`src/rtl/bsg_down_io_rx_buffer.sv`:
```
// ============================================================================
// Module      : bsg_down_io_rx_buffer
// Description : IO-side receive buffer for the downstream channel. It packs
//               IO bytes into 16-bit half-words and returns link credits.
// Revision    : 1.0 - initial release
// ============================================================================
`default_nettype none

module bsg_down_io_rx_buffer #(
    parameter int DEPTH_LG    = 6,
    parameter int TOKEN_BATCH = 4
) (
    input  logic                clk,
    input  logic                rst,
    input  logic                io_valid_in,
    input  logic [7:0]          io_data_in,
    output logic                io_token_out,
    output logic                half_valid_o,
    output logic [15:0]         half_data_o,
    input  logic                half_ready_i,
    output logic                full_o,
    output logic                empty_o,
    output logic [DEPTH_LG:0]   count_o,
    output logic                overflow_o
);

    localparam int              c_PW      = DEPTH_LG + 1;
    localparam int              c_DEPTH   = 1 << DEPTH_LG;
    localparam int              c_TCW     = (TOKEN_BATCH > 1) ? $clog2(TOKEN_BATCH) : 1;
    localparam logic [c_PW-1:0] c_FULL    = c_PW'(c_DEPTH);
    localparam logic [c_PW-1:0] c_TWO     = c_PW'(2);
    localparam logic [c_TCW-1:0] c_TB_LAST = c_TCW'(TOKEN_BATCH - 1);

    logic [7:0]          mem [c_DEPTH];

    logic [c_PW-1:0]     wptr_q, wptr_d;
    logic [c_PW-1:0]     rptr_q, rptr_d;
    logic                half_valid_q, half_valid_d;
    logic [15:0]         half_data_q, half_data_d;
    logic                overflow_q, overflow_d;
    logic                token_q, token_d;
    logic [c_TCW-1:0]    tcnt_q, tcnt_d;

    logic [c_PW-1:0]     w_count;
    logic [c_PW-1:0]     w_rptr_p1;
    logic                w_full;
    logic                w_empty;
    logic                w_write;
    logic                w_load;
    logic                w_handshake;

    // Status is derived only from registered pointers: no read/write bypass.
    assign w_count     = wptr_q - rptr_q;
    assign w_full      = (w_count == c_FULL);
    assign w_empty     = (w_count == '0);
    assign w_rptr_p1   = rptr_q + c_PW'(1);
    assign w_write     = io_valid_in & ~w_full;
    assign w_handshake = half_valid_q & half_ready_i;
    assign w_load      = (~half_valid_q | half_ready_i) & (w_count >= c_TWO);

    always_comb begin
        wptr_d       = wptr_q;
        rptr_d       = rptr_q;
        half_valid_d = half_valid_q;
        half_data_d  = half_data_q;
        overflow_d   = overflow_q;
        token_d      = 1'b0;
        tcnt_d       = tcnt_q;

        if (w_write) begin
            wptr_d = wptr_q + c_PW'(1);
        end
        if (io_valid_in & w_full) begin
            overflow_d = 1'b1;
        end

        if (w_load) begin
            half_data_d  = {mem[w_rptr_p1[DEPTH_LG-1:0]], mem[rptr_q[DEPTH_LG-1:0]]};
            rptr_d       = rptr_q + c_TWO;
            half_valid_d = 1'b1;
        end else if (w_handshake) begin
            half_valid_d = 1'b0;
        end

        if (w_handshake) begin
            if (tcnt_q == c_TB_LAST) begin
                tcnt_d  = '0;
                token_d = 1'b1;
            end else begin
                tcnt_d = tcnt_q + c_TCW'(1);
            end
        end
    end

    always_ff @(posedge clk) begin
        if (rst) begin
            wptr_q       <= '0;
            rptr_q       <= '0;
            half_valid_q <= 1'b0;
            half_data_q  <= '0;
            overflow_q   <= 1'b0;
            token_q      <= 1'b0;
            tcnt_q       <= '0;
        end else begin
            wptr_q       <= wptr_d;
            rptr_q       <= rptr_d;
            half_valid_q <= half_valid_d;
            half_data_q  <= half_data_d;
            overflow_q   <= overflow_d;
            token_q      <= token_d;
            tcnt_q       <= tcnt_d;
        end
    end

    // Storage is deliberately not reset; pointers define what is valid.
    always_ff @(posedge clk) begin
        if (!rst && w_write) begin
            mem[wptr_q[DEPTH_LG-1:0]] <= io_data_in;
        end
    end

    assign io_token_out = token_q;
    assign half_valid_o = half_valid_q;
    assign half_data_o  = half_data_q;
    assign full_o       = w_full;
    assign empty_o      = w_empty;
    assign count_o      = w_count;
    assign overflow_o   = overflow_q;

endmodule

`default_nettype wire

```
`config.mk`:
```
export PLATFORM = ihp-sg13g2
export DESIGN_NAME = bsg_down_io_rx_buffer
export DESIGN_NICKNAME = d
export VERILOG_FILES = /design/src/rtl/bsg_down_io_rx_buffer.sv
export SDC_FILE = /design/constraint.sdc
export NUM_CORES = 1
export LEC_CHECK = 0
export BUFFER_PORTS_ARGS = -buffer_cell sg13g2_buf_4
export CORE_ASPECT_RATIO = 0.8
export CORE_MARGIN = 24
export CORE_UTILIZATION = 50
export DETAILED_ROUTE_END_ITERATION = 12
export HOLD_SLACK_MARGIN = 0.15
export PLACE_DENSITY = 0.69
export SYNTH_ARGS = -nofsm -noshare
export SYNTH_HDL_FRONTEND = slang
export SYNTH_SLANG_ARGS = --single-unit
```
`constraint.sdc`:
```
create_clock -name clk -period 3 [get_ports clk]
set_clock_uncertainty 0.05 [all_clocks]
set_input_delay 0.3 -clock clk [delete_from_list [all_inputs] [get_ports clk]]
set_output_delay 0.3 -clock clk [all_outputs]
set_load 0.005 [all_outputs]
```
==> impl_metrics.toml, run 1 <==
[worst_setup_path]
worst-r2r-setup-slack_ns = 0.39
cp_common_cell = "buf_4"
path_cells = "inv_2, a221oi_1, o21ai_1, or3_1, nand3_1, buf_4, inv_16, nor3_1, buf_4"
crit_required_ns = 2.65
crit_fanout = 8
arrival_ns = 2.28
critical-path-top-delay-family = "simple AND/OR/NAND/NOR gates"
cp_slowest_cell = "nor3_1"
startpoint_type = "register"
slowest_delay_ns = 0.37
crit_type = "register to output port"
reg2reg_from = "wptr_q[3]"
reg2regPathDepth = 10
crit_buf_inv = 4
regToRegEndpoint = "mem[24][7]"
end_kind = "output port"

[routing]
via_count = 17300
antenna_left = 0
first_iter_violations = 749
via_per_inst = 6.23
drc = 0
wirelength_um = 101000
firstDrtPassIters = 6
wl_per_cell_um = 36.3

[sta]
hold_violations = 0
setup_viol = 0
finalCriticalPeriod_ns = 2.63
tightest_slew_ns = 0.867
maxSlewHeadroom_pct = 65.4
fanout_violations = 1
finalCritPeriodShare_pct = 87.6
fmax_mhz = 381
rsz0062_at_grt = "false"
maxSlewViolCount = 0
setup_tns_ns = 0

[synth]
synth_area_leader_cell = "dfrbpq_1"
synth_cell_types = 39
synth_area_um2 = 49400
synth.yosys.warnings = 1
yosysSeqAreaShare_pct = 54.2
ys_ff_latch = 546
synth_top_cells_by_area = "dfrbpq_1, mux2_1, mux4_1, o21ai_1, buf_1"
syn_avg_cell_area_um2 = 23.6
synth_top_area_share_pct = 54.2
synthCells = 2093
synth_ff_type = "dfrbpq_1"

[worst_hold_path]
holdPathEnd = "mem[29][4]"
hp-start = "io_data_in[4]"
hold_path_class = "primary input to register"
whs_path_depth = 2

[grt]
grt.total_usage_pct = 9.89
grt.metal4_usage_pct = 0.0962
grt_max_degree = 17
antenna_found_initial = 0
grt_busiest_layer = "Metal2"
use_metal2_pct = 21.3
overflow = 0
metal3_usage_pct = 18.4
grt_pass1_wl_um = 149000
grt_pass1_vias = 18800

[die]
io_pins = 40
start_util_pct = 51.0
nWellTaps = 0
dieWidth_um = 399
row_count = 73
die_area_um2 = 131000
die_h_um = 329
core_area_um2 = 96800

[power_and_ir_drop]
total_power_mw = 21.7
power.leakage_nw = 2840
p_per_area_nw_per_um2 = 378
peakVddDrop_mv = 12.1

[status]
outcome = "finished with violations"
violations = "max-fanout violations"

[clocking]
insertion_delay_ns = 0.33
cts_root_buffer = "buf_16"
cts_buffers = 86
clk_pin_slew_ns = 0.03
cts_tree = "built"
clock_path_buffers = 3
htreeDepth = 4
cts.sinks = 546

[cells_and_area]
n_fill_cell = 4642
final_nets = 2775
syn_to_final_growth_pct = 16.5
num_antenna_cells = 0
layout_commonest_cell = "mux2_1"
final_cell_mix = "mux2_1, dfrbpq_1, tiehi"
drive_gt1_share_pct = 6.20

[place]
io_buffers = 39
hpwl_um = 76100
gp_congestion = 0.513

[flow_run]
drv_cap = 0
timing repair:
item                       4_1_cts  5_1_grt
gates resized for setup          0        0
hold buffers                     8        0
setup endpoints to repair        0        1
setup buffers                    0        3
hold endpoints to repair        25        0
through the flow:
step | instances | area, um^2 | hold WS (ns) | util, % | worst slack (ns)
final | 2773 | 57500 | 0.186 | 59.4 | 0.372
after global placement | 2664 | 52900 | 0.229 | 54.7 | 0.510
after global routing | 2773 | 57500 | 0.174 | 59.4 | 0.203
after floorplan | 2638 | 53300 | 0.220 | - | 1.33
after CTS | 2770 | 57500 | 0.151 | 59.4 | 0.185
after detailed placement | 2664 | 52900 | 0.238 | 54.7 | 0.388
flip-flops by register name, indices dropped and copies added (netlist names):
name,flops
io_token_out,1
overflow_o,1
mem,512
rptr_q,6
half_valid_o,1
tcnt_q,2
wptr_q,7
half_data_o,16
worst max-delay path by stage:
stage                         start         endpoint  slack (ns)  cells after the start
final                     wptr_q[3]          empty_o        0.37                      9
after global routing      wptr_q[3]          empty_o        0.20                      9
after CTS                 wptr_q[3]       count_o[6]        0.18                      9
after detailed placement  wptr_q[3]       mem[24][7]        0.39                      9
after global placement    wptr_q[3]       mem[26][2]        0.51                      9
after floorplan           rptr_q[2]  half_data_o[10]        1.33                     13
final cells by class:
| type | instances | area, um^2 | area share, % |
|---|---|---|---|
| Tie cell | 546 | 3960 | 6.89 |
| Multi-Input combinational cell | 1280 | 19800 | 34.4 |
| Sequential cell | 546 | 26700 | 46.5 |
| Inverter | 22 | 156 | 0.271 |
| Timing Repair Buffer | 281 | 2420 | 4.20 |
| Clock buffer | 98 | 4450 | 7.73 |
Yosys cell counts (6+ instances only):
library cell  instances
xnor2_1              12
a221oi_1             30
nand2_1              55
nand3_1              30
dfrbpq_1            546
a21oi_1              38
a21o_1               14
nor3_1               26
mux4_1               97
buf_1               146
buf_2                39
or2_1                 9
o21ai_1             133
nor2b_1              34
a21oi_2              21
mux2_1              560
buf_8                35
a22oi_1              21
and2_1               13
nand4_1               6
nor2_1               82
buf_4                22
inv_1                19
nand2b_1             71
worst register-to-register path: stages, from the launching register on:
cell and delay (ns):
dfrbpq_1 0.28, inv_2 0.11, a221oi_1 0.36, o21ai_1 0.20, or3_1 0.18, nand3_1 0.06
buf_4 0.14, inv_16 0.04, buf_1 0.17, a21oi_1 0.61, mux2_1 0.30
cells by family (layout without fill, tap and decap cells):
logic type	Yosys count	count (layout)	synth area share [%]
AO/OA/AOI/OAI	258	258	5.49
XOR/XNOR	16	16	0.470
buffers and inverters	266	401	5.68
flip-flops	546	546	54.2
multiplexers	657	657	28.1
other	1	546	0.0147
AND/OR/NAND/NOR	349	349	6.10
power breakdown:
group	internal, mW	switching [mW]	total, mW
registers	10.3	0.153	10.5
logic	2.19	2.04	4.23
clock network	4.74	2.27	7.01
per-layer routing:
layer	routed length (um)	vias up	share of wire, %
Metal1	-	8812	-
Metal2	47000	8152	47
Metal3	51400	317	51
Metal4	2250	4	2.2
Metal5	27	-	0.027
No activity file was read; power rests on OpenSTA's default activity.
==> run 2, diff against run 1 <==
--- a/config.mk
+++ b/config.mk
@@ -11,7 +11,8 @@
 export CORE_UTILIZATION = 50
 export DETAILED_ROUTE_END_ITERATION = 12
 export HOLD_SLACK_MARGIN = 0.15
-export PLACE_DENSITY = 0.69
+export PLACE_DENSITY = 0.72
+export SKIP_CTS_REPAIR_TIMING = 1
 export SYNTH_ARGS = -nofsm -noshare
 export SYNTH_HDL_FRONTEND = slang
 export SYNTH_SLANG_ARGS = --single-unit
==> constraint.sdc (replaced) <==
create_clock -name clk -period 2.36 [get_ports clk]
set_clock_uncertainty 0.05 [all_clocks]
set_input_delay 0.236 -clock clk [delete_from_list [all_inputs] [get_ports clk]]
set_output_delay 0.236 -clock clk [all_outputs]
set_load 0.005 [all_outputs]
==> run 2 against run 1 <==
Effect of this change: the flow still finishes with violations (max-fanout violations); first-iteration DRC count grew 30%; via count grew 1.9%; clock power grew 27%; sequential power grew 28%; non-clock buffer count grew 54; utilization grew 0.55 points; critical path depth grew 1; power grew 28%; sequential share of layout area shrank 0.42 points; register-to-register slack lost 0.26 ns; flip-flop and latch count is the same; largest power group unchanged.
==> impl_metrics.toml, run 2 (synthesis results as in run 1) <==
[status]
outcome = "finished with violations"
violations = "max-fanout violations"

[power_and_ir_drop]
internal_power_mw = 22.0
peakVddDrop_mv = 8.18
p_per_area_nw_per_um2 = 479
power.share.switching_pct = 20.9
pwr-share-comb_pct = 19.8
power_switching_mw = 5.80
seqPwrFrac_pct = 48.1
clockPowerShare_pct = 32.1
power.leakage_nw = 2830

[worst_setup_path]
arrival_ns = 2.39
crit_fanout = 8
startpoint_type = "register"
crit_type = "register to register"
crit_required_ns = 2.52
end_kind = "register"
slowest_delay_ns = 0.29
critical-path-top-delay-family = "buffers and inverters"
cp_slowest_cell = "buf_1"
crit_buf_inv = 3
path_cells = "buf_2, buf_1, buf_1, mux2_1, o21ai_1, a21oi_1, a21o_1, a22oi_1, a221oi_1, mux2_1"

[grt]
grt_pass1_vias = 18900
grt_max_degree = 17
overflow = 0
antenna_found_initial = 0
grt.total_usage_pct = 9.91
grt_pass1_wl_um = 149000

[routing]
wl_per_cell_um = 35.6
drc = 0
via_count = 17600
first_iter_violations = 970
via_per_inst = 6.23
wirelength_um = 101000
antenna_left = 0
firstDrtPassIters = 5

[die]
nWellTaps = 0
io_pins = 40
row_count = 73
die_h_um = 329
dieWidth_um = 399
start_util_pct = 51.0
core_area_um2 = 96800
die_area_um2 = 131000

[clocking]
insertion_delay_ns = 0.33
cts_buffers = 86
clock_path_buffers = 3
cts_root_buffer = "buf_16"
htreeDepth = 4
cts_tree = "built"
cts.sinks = 546
clk_pin_slew_ns = 0.02

[cells_and_area]
num_antenna_cells = 0
final_cell_mix = "mux2_1, tiehi, dfrbpq_1"
post-route-util_pct = 60.0
largest_reg_flops = 512
layout_commonest_cell = "mux2_1"
syn_to_final_growth_pct = 17.6
drive_gt1_share_pct = 7.64
seq_area_um2 = 26800
multi_input_area_um2 = 19800
final_nets = 2829
n_fill_cell = 4553

[sta]
holdWs_ns = 0.237
fanout_violations = 1
tightest_slew_ns = 0.711
finalCriticalPeriod_ns = 2.23
maxSlewViolCount = 0
hold_violations = 0
setup_tns_ns = 0
maxSlewHeadroom_pct = 71.7
setup_viol = 0
finalCritPeriodShare_pct = 94.4
fmax_mhz = 449

[worst_hold_path]
hold_path_class = "register to register"

[place]
hpwl_um = 75800
io_buffers = 39
gp_congestion = 0.477

[flow_run]
drv_cap = 0
## run 2: cell count changes in the layout (fill, tap and decap cells not counted)
cell	change
nor2_1	-1
nor3_2	+1
buf_1	+12
dfrbpq_2	+2
buf_8	+1
dlygate4sd3_1	+2
nor3_1	-1
dfrbpq_1	-2
buf_2	+36
nor2_2	+1
buf_4	+3
## run 2: layer usage
layer	share of wire [%]	GRT usage (%)	routed length, um
Metal2	48	21.8	47800
Metal3	50	18.0	50000
Metal4	2.8	0.151	2840
Metal5	0.0040	0	4
## run 2: area by class of cell
type,count,area share [%]
Tie cell,546,6.82
Multi-Input combinational cell,1280,34.1
Sequential cell,546,46.1
Clock buffer,98,7.66
Inverter,22,0.269
Timing Repair Buffer,335,5.05
## run 2: tightest hold or removal path: cells and delay by family, from the launching register on
kind                   cells  cell delay (ns)
DFF                        1             0.16
buffers and inverters      1             0.05
and+or+nand+nor            1             0.04
## run 2: power by group through the flow
stage	clock network, mW	logic, mW	registers (mW)
2_1_floorplan	0	4.32	13.3
3_5_place_dp	0	5.36	13.5
5_1_grt	9.31	5.86	13.4
4_1_cts	8.96	5.38	13.4
6_report	8.93	5.51	13.4
3_3_place_gp	0	5.33	13.5
## run 2: worst paths after layout
| kind | slack [ns] | start | to | depth (start not counted) |
|---|---|---|---|---|
| worst min register to register | 0.24 | tcnt_q[1] | io_token_out | 2 |
| worst max-delay path | 0.13 | rptr_q[1] | half_data_o[11] | 10 |
| worst max register to register | 0.13 | rptr_q[1] | half_data_o[11] | 10 |
| worst min-delay path | 0.24 | tcnt_q[1] | io_token_out | 2 |
## run 2: per-stage QoR
step | std cells | power [mW] | setup slack [ns] | area, um^2
floorplan | 2638 | 17.7 | 0.688 | 53300
global placement | 2714 | 18.8 | 0.188 | 53400
detailed placement | 2714 | 18.8 | 0.130 | 53400
CTS | 2812 | 27.7 | -0.237 | 57800
global route | 2827 | 28.6 | -0.000531 | 58100
finish | 2827 | 27.8 | 0.133 | 58100
